**src/rtl/imu_sync_fifo.sv**
```systemverilog
// First-word-fall-through FIFO for 64-bit time-aligned IMU samples.
// Overflow either rejects the incoming sample or evicts the oldest entry.
// Also reports fill level, a saturating overflow count and a sticky underflow flag.
module imu_sync_fifo #(
   parameter int unsigned DATA_W       = 64,
   parameter int unsigned DEPTH        = 16,
   parameter int unsigned AFULL_THRESH = 12,
   parameter bit          DROP_OLDEST  = 1'b0
) (
   input  logic                         clk,
   input  logic                         rst,
   input  logic                         wr_en,
   input  logic [DATA_W-1:0]            wr_data,
   input  logic                         fifo_read_en,
   output logic [DATA_W-1:0]            fifo_data_out,
   output logic                         fifo_empty,
   output logic                         full,
   output logic                         almost_full,
   output logic [$clog2(DEPTH+1)-1:0]   fill_level,
   output logic [15:0]                  overflow_cnt,
   output logic                         underflow_err
);

   localparam int unsigned PtrW = $clog2(DEPTH);
   localparam int unsigned CntW = $clog2(DEPTH + 1);

   logic [DATA_W-1:0] mem [DEPTH];

   logic [PtrW-1:0] wr_ptr_q, wr_ptr_d;
   logic [PtrW-1:0] rd_ptr_q, rd_ptr_d;
   logic [CntW-1:0] count_q, count_d;
   logic [15:0]     ovf_cnt_q, ovf_cnt_d;
   logic            uflow_q, uflow_d;

   logic is_empty, is_full;
   logic do_pop, do_write, evict, ovf_event, rd_adv;

   assign is_empty = (count_q == '0);
   assign is_full  = (count_q == CntW'(DEPTH));

   // Decode the per-edge action from the request pair and the current occupancy
   always_comb begin
      do_pop    = fifo_read_en & ~is_empty;
      ovf_event = wr_en & is_full & ~fifo_read_en;
      // Drop-oldest turns an overflow into a write plus an implicit pop of the head
      evict     = ovf_event & DROP_OLDEST;
      do_write  = wr_en & (~is_full | do_pop | evict);
      rd_adv    = do_pop | evict;
   end

   // Next-state for pointers, count and status registers
   always_comb begin
      wr_ptr_d  = wr_ptr_q;
      rd_ptr_d  = rd_ptr_q;
      count_d   = count_q;
      ovf_cnt_d = ovf_cnt_q;
      uflow_d   = uflow_q;

      if (do_write) begin
         wr_ptr_d = wr_ptr_q + PtrW'(1);
      end
      if (rd_adv) begin
         rd_ptr_d = rd_ptr_q + PtrW'(1);
      end
      if (do_write && !rd_adv) begin
         count_d = count_q + CntW'(1);
      end else if (rd_adv && !do_write) begin
         count_d = count_q - CntW'(1);
      end
      if (ovf_event && (ovf_cnt_q != 16'hFFFF)) begin
         ovf_cnt_d = ovf_cnt_q + 16'd1;
      end
      if (fifo_read_en && is_empty) begin
         uflow_d = 1'b1;
      end
   end

   // Control state with synchronous reset
   always_ff @(posedge clk) begin
      if (rst) begin
         wr_ptr_q  <= '0;
         rd_ptr_q  <= '0;
         count_q   <= '0;
         ovf_cnt_q <= '0;
         uflow_q   <= 1'b0;
      end else begin
         wr_ptr_q  <= wr_ptr_d;
         rd_ptr_q  <= rd_ptr_d;
         count_q   <= count_d;
         ovf_cnt_q <= ovf_cnt_d;
         uflow_q   <= uflow_d;
      end
   end

   // Sample storage; contents are not reset, the pointers make them unreachable
   always_ff @(posedge clk) begin
      if (!rst && do_write) begin
         mem[wr_ptr_q] <= wr_data;
      end
   end

   assign fifo_data_out = mem[rd_ptr_q];
   assign fifo_empty    = is_empty;
   assign full          = is_full;
   assign almost_full   = (count_q >= CntW'(AFULL_THRESH));
   assign fill_level    = count_q;
   assign overflow_cnt  = ovf_cnt_q;
   assign underflow_err = uflow_q;

endmodule

```
**config.mk**
```make
export PLATFORM = asap7
export DESIGN_NAME = imu_sync_fifo
export DESIGN_NICKNAME = d
export VERILOG_FILES = /design/src/rtl/imu_sync_fifo.sv
export SDC_FILE = /design/constraint.sdc
export NUM_CORES = 1
export LEC_CHECK = 0
export BUFFER_PORTS_ARGS = -buffer_cell BUFx4_ASAP7_75t_R
export CAP_MARGIN = 10
export CORE_MARGIN = 1.5
export CORE_UTILIZATION = 50
export CORNER = BC
export DETAILED_ROUTE_END_ITERATION = 10
export PLACE_DENSITY = 0.71
export SLEW_MARGIN = 30
export SYNTH_ARGS = -nofsm -noshare
export SYNTH_HDL_FRONTEND = slang
export SYNTH_SLANG_ARGS = --single-unit
export TNS_END_PERCENT = 10
```
**constraint.sdc**
```tcl
# times in ps, capacitances in fF
create_clock -name clk -period 234 [get_ports clk]
set_input_delay 46.8 -clock clk [delete_from_list [all_inputs] [get_ports clk]]
set_output_delay 46.8 -clock clk [all_outputs]
set_load 10 [all_outputs]
```
==> metrics.md, run 1 <==
| Metric | Value |
|---|---|
| Clock sinks | approximately 1100 |
| Final #Nets | between 6000 and 7000 |
| Syn Nets | ~6000 |
| Clock skew | between 10 and 15 ps |
| Largest net degree at the start of global routing | 65 |
| Clock transition at path regs | between 15 and 20 ps |
| Seq/Total Area, Yosys | a little over two fifths |
| Yosys top cell area share | 42.8% |
| Final Util | roughly 56% |
| Peak supply drop | 20.5 mV |
| Congestion Overflow GR | 0 |
| Setup CP Type | register to primary output |
| Worst endpoint required time | approximately 190 ps |
| Synth Area per Inst | 0.124 um^2 |
| TritonCTS Buffers | 54 |
| FFs w/ async S/R, synth | 0% |
| Max Transition Viols Final | 0 |
| Die Y-Extent | 41.0 um |
| H-tree levels | 2 |
| Diodes inserted | 0 |
| # DRC | 0 |
| Vias/cell | between 7 and 8 |
| F_max | 2.56 GHz |
| Final hold violation count | 0 |
| First DRT Iteration DRCs | ~1500 |
| Cell Int Power | around 16 mW |
| Worst hold path type | primary input to register |
| Vias | just over 50000 |
| Layout cell share with drive strength beyond 1 | 31.5% |
| Vias in the first global route | ~45000 |
| CTS tree | done |
| CP Capture Type | primary output |
| Top_reg_cell synth | DFFHQNx1 |
| Failing checks | negative setup slack |
| # setup viols final | 1068 |
| Cell Area, Synth | a little over 700 um^2 |
| IO Port Bufs | ~160 |
| Post-synth top area cell | DFFHQNx1 |
| GRT M3 Usage | between 20% and 30% |
| Switching pwr | 7.36 mW |
| #FFs+latches synth | 1058 |
| First-pass GRT wire length | between 20 and 30 mm |
| Grt M4 use | around 1.8% |
| P_leak | roughly 580 nW |
| Comb pwr share | about two fifths |
| Crit path max fanout | 20 |
| Pre-antenna DRT Iters | 6 |
| Number of cell rows | 140 |
| Max Buffers Root-to-Sink | 3 |
| Outcome | finished, violations left |
| Chip Width | 41.0 um |
| Synth top area cells | DFFHQNx1, AO21x1, NOR2x1 |
| Wirelength, routed | roughly 18 mm |
| Highest cell delay on the worst timing path | roughly 54 ps |
| Mapped Cells | 5804 |
| Die Footprint | ~1700 um^2 |
| Worst-Margin Slew | between 100 and 150 ps |
| Root Buffer | BUFx8 |
| Fin crit period | between 300 and 400 ps |
| Crit-path most repeated cell | BUFx6f |
| Hpwl dp | roughly 11 mm |
| Pwr Total | approximately 23 mW |
| Yosys cell types | 35 |
| Worst path cell trace | BUFx6f > BUFx12f > BUFx6f > OA211x2 > OR3x1 > AND3x1 > AO21x2 > BUFx4 |
| Overall routing resource usage | about an eighth |
| MaxCap Viol Count | 0 |
| Final GP Congestion | about 0.57 |
| Critical path launch point type | register |
| Pwr dens | 28600 nW/um^2 |
| RSZ-0062 raised after global routing | yes |
| WL/cell | about 2.7 um |
| Post-route ant nets | 0 |
| Core Area | ~1400 um^2 |
| GR Layer Usage M2 | 29.6% |
| Critical path arrival | roughly 340 ps |
| Global route hottest layer | M2 |
| Top cells by count, synth | DFFHQNx1, AO21x1, NOR2x1, INVx1, NAND2x1 |
| Ports | approximately 160 |
| Sequential Power Share | a little under two fifths |
| Most instantiated library cell after synthesis | DFFHQNx1 |
| Synth Warn # | 1 |
| Clock network power share | about 22% |
| Switching share of power | 31.9% |
| CP max-delay cell | DFFHQNx3 |
| Worst Slack Setup Final | -157 ps |
| Fin crit share | 167% |
| Max-slew headroom | a little under two thirds |
| P&R area growth vs syn | 11.8% |
| Clk Latency, worst-skew pair | 87 ps |
| Initial core utilization | between 50% and 60% |
==> path summary, 6_finish.rpt <==
path / slack (ps) / startpoint / end / cells past startpoint
setup / recovery: -157 / register / fifo_data_out[40] / 8
hold / removal: 5 / wr_data[38] / mem[9][38]$_DFFE_PP_ / 3
setup reg to reg: -36 / fill_level[1]$_SDFFE_PP0P_ / mem[6][44]$_DFFE_PP_ / 9
hold reg to reg: 45 / mem[13][13]$_DFFE_PP_ / mem[13][13]$_DFFE_PP_ / 2
==> placed cells by master, fill, tap and decap left out, drive strengths merged <==
cell,instances
AOI21,1
INV,559
AO221,1
XOR2,2
OR4,7
NAND3,2
AND5,3
FA,1
XNOR2,10
AND3,213
OR5,1
OAI21,2
AO32,1
OR2,5
OA21,199
OA211,452
NOR3,2
NOR2,778
OR3,134
AND2,16
MAJ,1
DFFHQN,1058
AO21,1211
NAND2,535
AOI211,3
BUF,860
AND4,78
==> layout make-up <==
| class | count | area, um^2 |
|---|---|---|
| sequential | 1058 | 309 |
| multi-input combinational | 3658 | 346 |
| tap | 351 | 10.2 |
| fill | 7214 | 628 |
| clock inverter | 11 | 0.962 |
| inverter | 548 | 24.1 |
| clock buffer | 82 | 21.2 |
| timing repair buffer | 778 | 93.8 |
==> metal layers <==
metal | wire length, um | vias to the layer above
M6 | 0 | 0
M4 | 1980 | 266
M2 | 6660 | 28600
M1 | - | 19800
M3 | 8510 | 3250
M5 | 375 | 0
M7 | 0 | -
==> registers in the layout, indices dropped and copies added, names as in the netlist, named ones only <==
name           count
fill_level         5
mem             1024
overflow_cnt      16
rd_ptr_q           4
underflow_err      1
wr_ptr_q           4
==> through the flow <==
step / hold slack, ps / setup slack [ps] / area, um^2 / setup TNS, ps / instances
6_report: 5.40 / -157 / 805 / -25934 / 6486
5_1_grt: 0.428 / -167 / 805 / -36313 / 6486
4_1_cts: 0.0268 / -139 / 794 / -8965 / 6435
3_5_place_dp: 44.7 / -52.0 / 749 / -4354 / 6142
3_3_place_gp: 44.5 / -51.4 / 749 / -3804 / 6142
2_1_floorplan: 43.6 / -15.7 / 724 / -1197 / 5804
==> cells by family (layout without fill, tap and decap cells) <==
family          after synthesis  after routing  share of synthesized area (%)
compound gates             1870           1870                           25.6
xor+xnor                     12             12                          0.267
fa+ha+maj                     2              2                         0.0466
buf+inv                    1090           1419                           9.49
flops                      1058           1058                           42.8
simple gates               1772           1774                           21.8
==> power groups by stage <==
stage	clock network, mW	logic [mW]	registers, mW
6_report	4.99	9.36	8.71
5_1_grt	5.19	9.65	8.75
4_1_cts	5.01	8.91	8.72
3_5_place_dp	0	8.25	8.97
3_3_place_gp	0	8.21	8.96
2_1_floorplan	0	6.96	8.90
==> worst max-delay path, delay by kind of cell (launching register included) <==
family,cells,cell delay (ps)
flops,1,54
simple gates,2,33
buf+inv,4,90
compound gates,2,52
==> timing repair <==
action / CTS / global route
cloned: 18 / 27
endpoints found under the hold margin: 1023 / 0
pin swaps: 12 / 34
hold buffers: 176 / 0
resized for setup: 172 / 137
setup buffers: 6 / 25
endpoints found under the setup margin: 709 / 974
Note: power is estimated with default switching activity, not from simulation.
==> run 2: changes to the inputs <==
--- a/config.mk
+++ b/config.mk
@@ -10,6 +10,7 @@
 export CORE_MARGIN = 1.5
 export CORE_UTILIZATION = 50
 export CORNER = BC
+export CTS_BUF_LIST = BUFx4_ASAP7_75t_R BUFx8_ASAP7_75t_R
 export DETAILED_ROUTE_END_ITERATION = 10
 export PLACE_DENSITY = 0.71
 export SLEW_MARGIN = 30
==> constraint.sdc (replaced) <==
# times in ps, capacitances in fF
create_clock -name clk -period 234 [get_ports clk]
set_input_delay 35.1 -clock clk [delete_from_list [all_inputs] [get_ports clk]]
set_output_delay 35.1 -clock clk [all_outputs]
set_load 10 [all_outputs]
==> metrics.md, run 2 (same netlist as run 1, synthesis figures left out) <==
| Metric | Value |
|---|---|
| MaxCap Viol Count | 0 |
| Clk Latency, worst-skew pair | 79 ps |
| Hold EP | overflow_cnt[1]$_SDFFE_PP0P_ |
| Worst hold path type | primary input to register |
| Worst-Margin Slew | ~130 ps |
| Largest net degree at the start of global routing | 65 |
| Filler instances | 7149 |
| Non-filler cells, final | ~6600 |
| Vias in the first global route | 45100 |
| First-pass GRT wire length | ~26 mm |
| # DRC | 0 |
| Pwr dens | just under 30000 nW/um^2 |
| Layout cell share with drive strength beyond 1 | between 30 and 40% |
| TritonCTS Buffers | 120 |
| Worst path cell trace | BUFx3 > BUFx12f > BUFx6f > OA211x2 > OA21x2 > AO21x1 > AO21x2 > BUFx4 |
| WHS Path Cells | 5 |
| Chip Width | ~41 um |
| Vias/cell | around 7.9 |
| P&R area growth vs syn | 12.2% |
| Wirelength, routed | between 15 and 20 mm |
| Largest Register | mem |
| Root Buffer | BUFx8 |
| Outcome | finished, violations left |
| Final #Nets | 6185 |
| Reg2reg setup slack | -10 ps |
| Buf/Inv on CP | 4 |
| Placed Cells incl. Taps | between 6000 and 7000 |
| WL/cell | approximately 2.7 um |
| IO Port Bufs | about 160 |
| R2R cell count | 7 |
| # setup viols final | slightly above 200 |
| Final GP Congestion | 0.570 |
| First DRT Iteration DRCs | approximately 1400 |
| Crit path max fanout | 16 |
| RSZ-0062 raised after global routing | yes |
| Max-slew headroom | between 60 and 70% |
| Clock sinks | 1058 |
| Fin crit period | around 370 ps |
| Setup CP Type | register to primary output |
| Most frequent cells in the layout | DFFHQNx1, AO21x1, NOR2x1 |
| M3 routed WL | 8.36 mm |
| Clock transition at path regs | around 12 ps |
| Vias | between 50000 and 60000 |
| Number of cell rows | between 100 and 150 |
| CP max-delay cell | DFFHQNx3 |
| Failing checks | negative setup slack |
| Overall routing resource usage | 11.9% |
| Critical path arrival | 338 ps |
| Fin crit share | 159% |
| RR Endpoint | mem[7][42]$_DFFE_PP_ |
| Worst endpoint required time | roughly 200 ps |
| Ports | 157 |
| Post-place setup slack | -43.1 ps |
| M2 WL | ~6.7 mm |
| Min Hold Slack | 11.4 ps |
| Hold_sp | rst |
| H-tree levels | 3 |
| Die Y-Extent | between 40 and 50 um |
| Critical path launch point type | register |
| F_max | 2.68 GHz |
| M4 routed WL | between 2 and 2.5 mm |
| Storage cell area | approximately 310 um^2 |
| CP Capture Type | primary output |
| Peak supply drop | approximately 20 mV |
| Diodes inserted | 0 |
| Core Area | 1430 um^2 |
| R2R Path Start | fill_level[2]$_SDFFE_PP0P_ |
| CTS tree | done |
| Max reg flops | 1024 |
| Die Footprint | roughly 1700 um^2 |
| Hpwl dp | about 11 mm |
| Congestion Overflow GR | 0 |
| Clock skew | 6.11 ps |
| Highest cell delay on the worst timing path | 57 ps |
| Max Buffers Root-to-Sink | 3 |
| Worst Slack Setup Final | -139 ps |
| Pre-antenna DRT Iters | 4 |
| Post-route ant nets | 0 |
| Max Transition Viols Final | 0 |
| Commonest non-fill, non-tap cell in the layout | DFFHQNx1 |
| P_leak | around 580 nW |
| Initial core utilization | approximately half |
| Largest delay share family, worst path | buffers and inverters |
| Final hold violation count | 0 |
| Multi-input logic area | approximately 350 um^2 |
## run 2: cell types whose count changed in the layout (fill, tap and decap cells not counted), moves of 21 or more
| cell | previous run | this run |
|---|---|---|
| BUFx12f | 68 | 46 |
| BUFx16f | 52 | 0 |
| BUFx2 | 189 | 165 |
| BUFx4 | 107 | 163 |
| BUFx4f | 38 | 17 |
| BUFx8 | 5 | 156 |
## run 2: layout make-up
class                           instances  area share (%)
Clock inverter                         15           0.139
Tap cell                              351            1.27
Clock buffer                          202            3.96
Sequential cell                      1058            38.2
Inverter                              548            3.00
Timing Repair inverter                  1          0.0397
Timing Repair Buffer                  731            10.7
Multi-Input combinational cell       3656            42.8
## run 2: through the flow
stage	total power, mW	setup TNS (ps)	cell area, um^2	utilization, %
after floorplan	15.7	-1232	721	-
after global placement	17.2	-2089	748	52.2
after detailed placement	17.2	-2231	748	52.2
after CTS	23.2	-7901	795	55.5
after global routing	24.5	-10523	808	56.4
final	23.9	-8146	808	56.4
## run 2: worst max-delay path by stage
stage / start / end / slack (ps) / depth (start not counted)
after global routing: register / fifo_data_out[49] / -149 / 9
final: register / fifo_data_out[49] / -139 / 8
after global placement: register / fifo_data_out[12] / -42 / 8
after CTS: register / fifo_data_out[8] / -130 / 8
after floorplan: fill_level[0]$_SDFFE_PP0P_ / fill_level[3]$_SDFFE_PP0P_ / -16 / 11
after detailed placement: register / fifo_data_out[11] / -43 / 8
## run 2: power by group
part / internal, mW / total (mW) / switching, mW
sequential: 8.18 / 8.74 / 0.555
combinational: 4.80 / 9.16 / 4.36
clock: 3.48 / 5.99 / 2.51
total: 16.5 / 23.9 / 7.42
## run 2: timing repair
action / CTS / global route
gates cloned: 0 / 28
hold endpoints to repair: 1030 / 0
pin swaps: 4 / 36
resized for setup: 53 / 187
setup buffers: 2 / 24
hold buffers: 165 / 0
endpoints found under the setup margin: 157 / 597
## run 2: metal layers
metal	global-route usage [%]	share of wire, %
M7	0	0
M6	0	0.023
M3	23.9	48
M2	29.5	38
M5	1.97	1.9
M4	2.58	12
## run 2: worst reg2reg max path: cells and delay by family (launching register included)
kind	cells	stage delay, ps
buffers and inverters	2	49
DFF	1	40
AOI/OAI and AO/OA	2	33
and+or+nand+nor	3	111
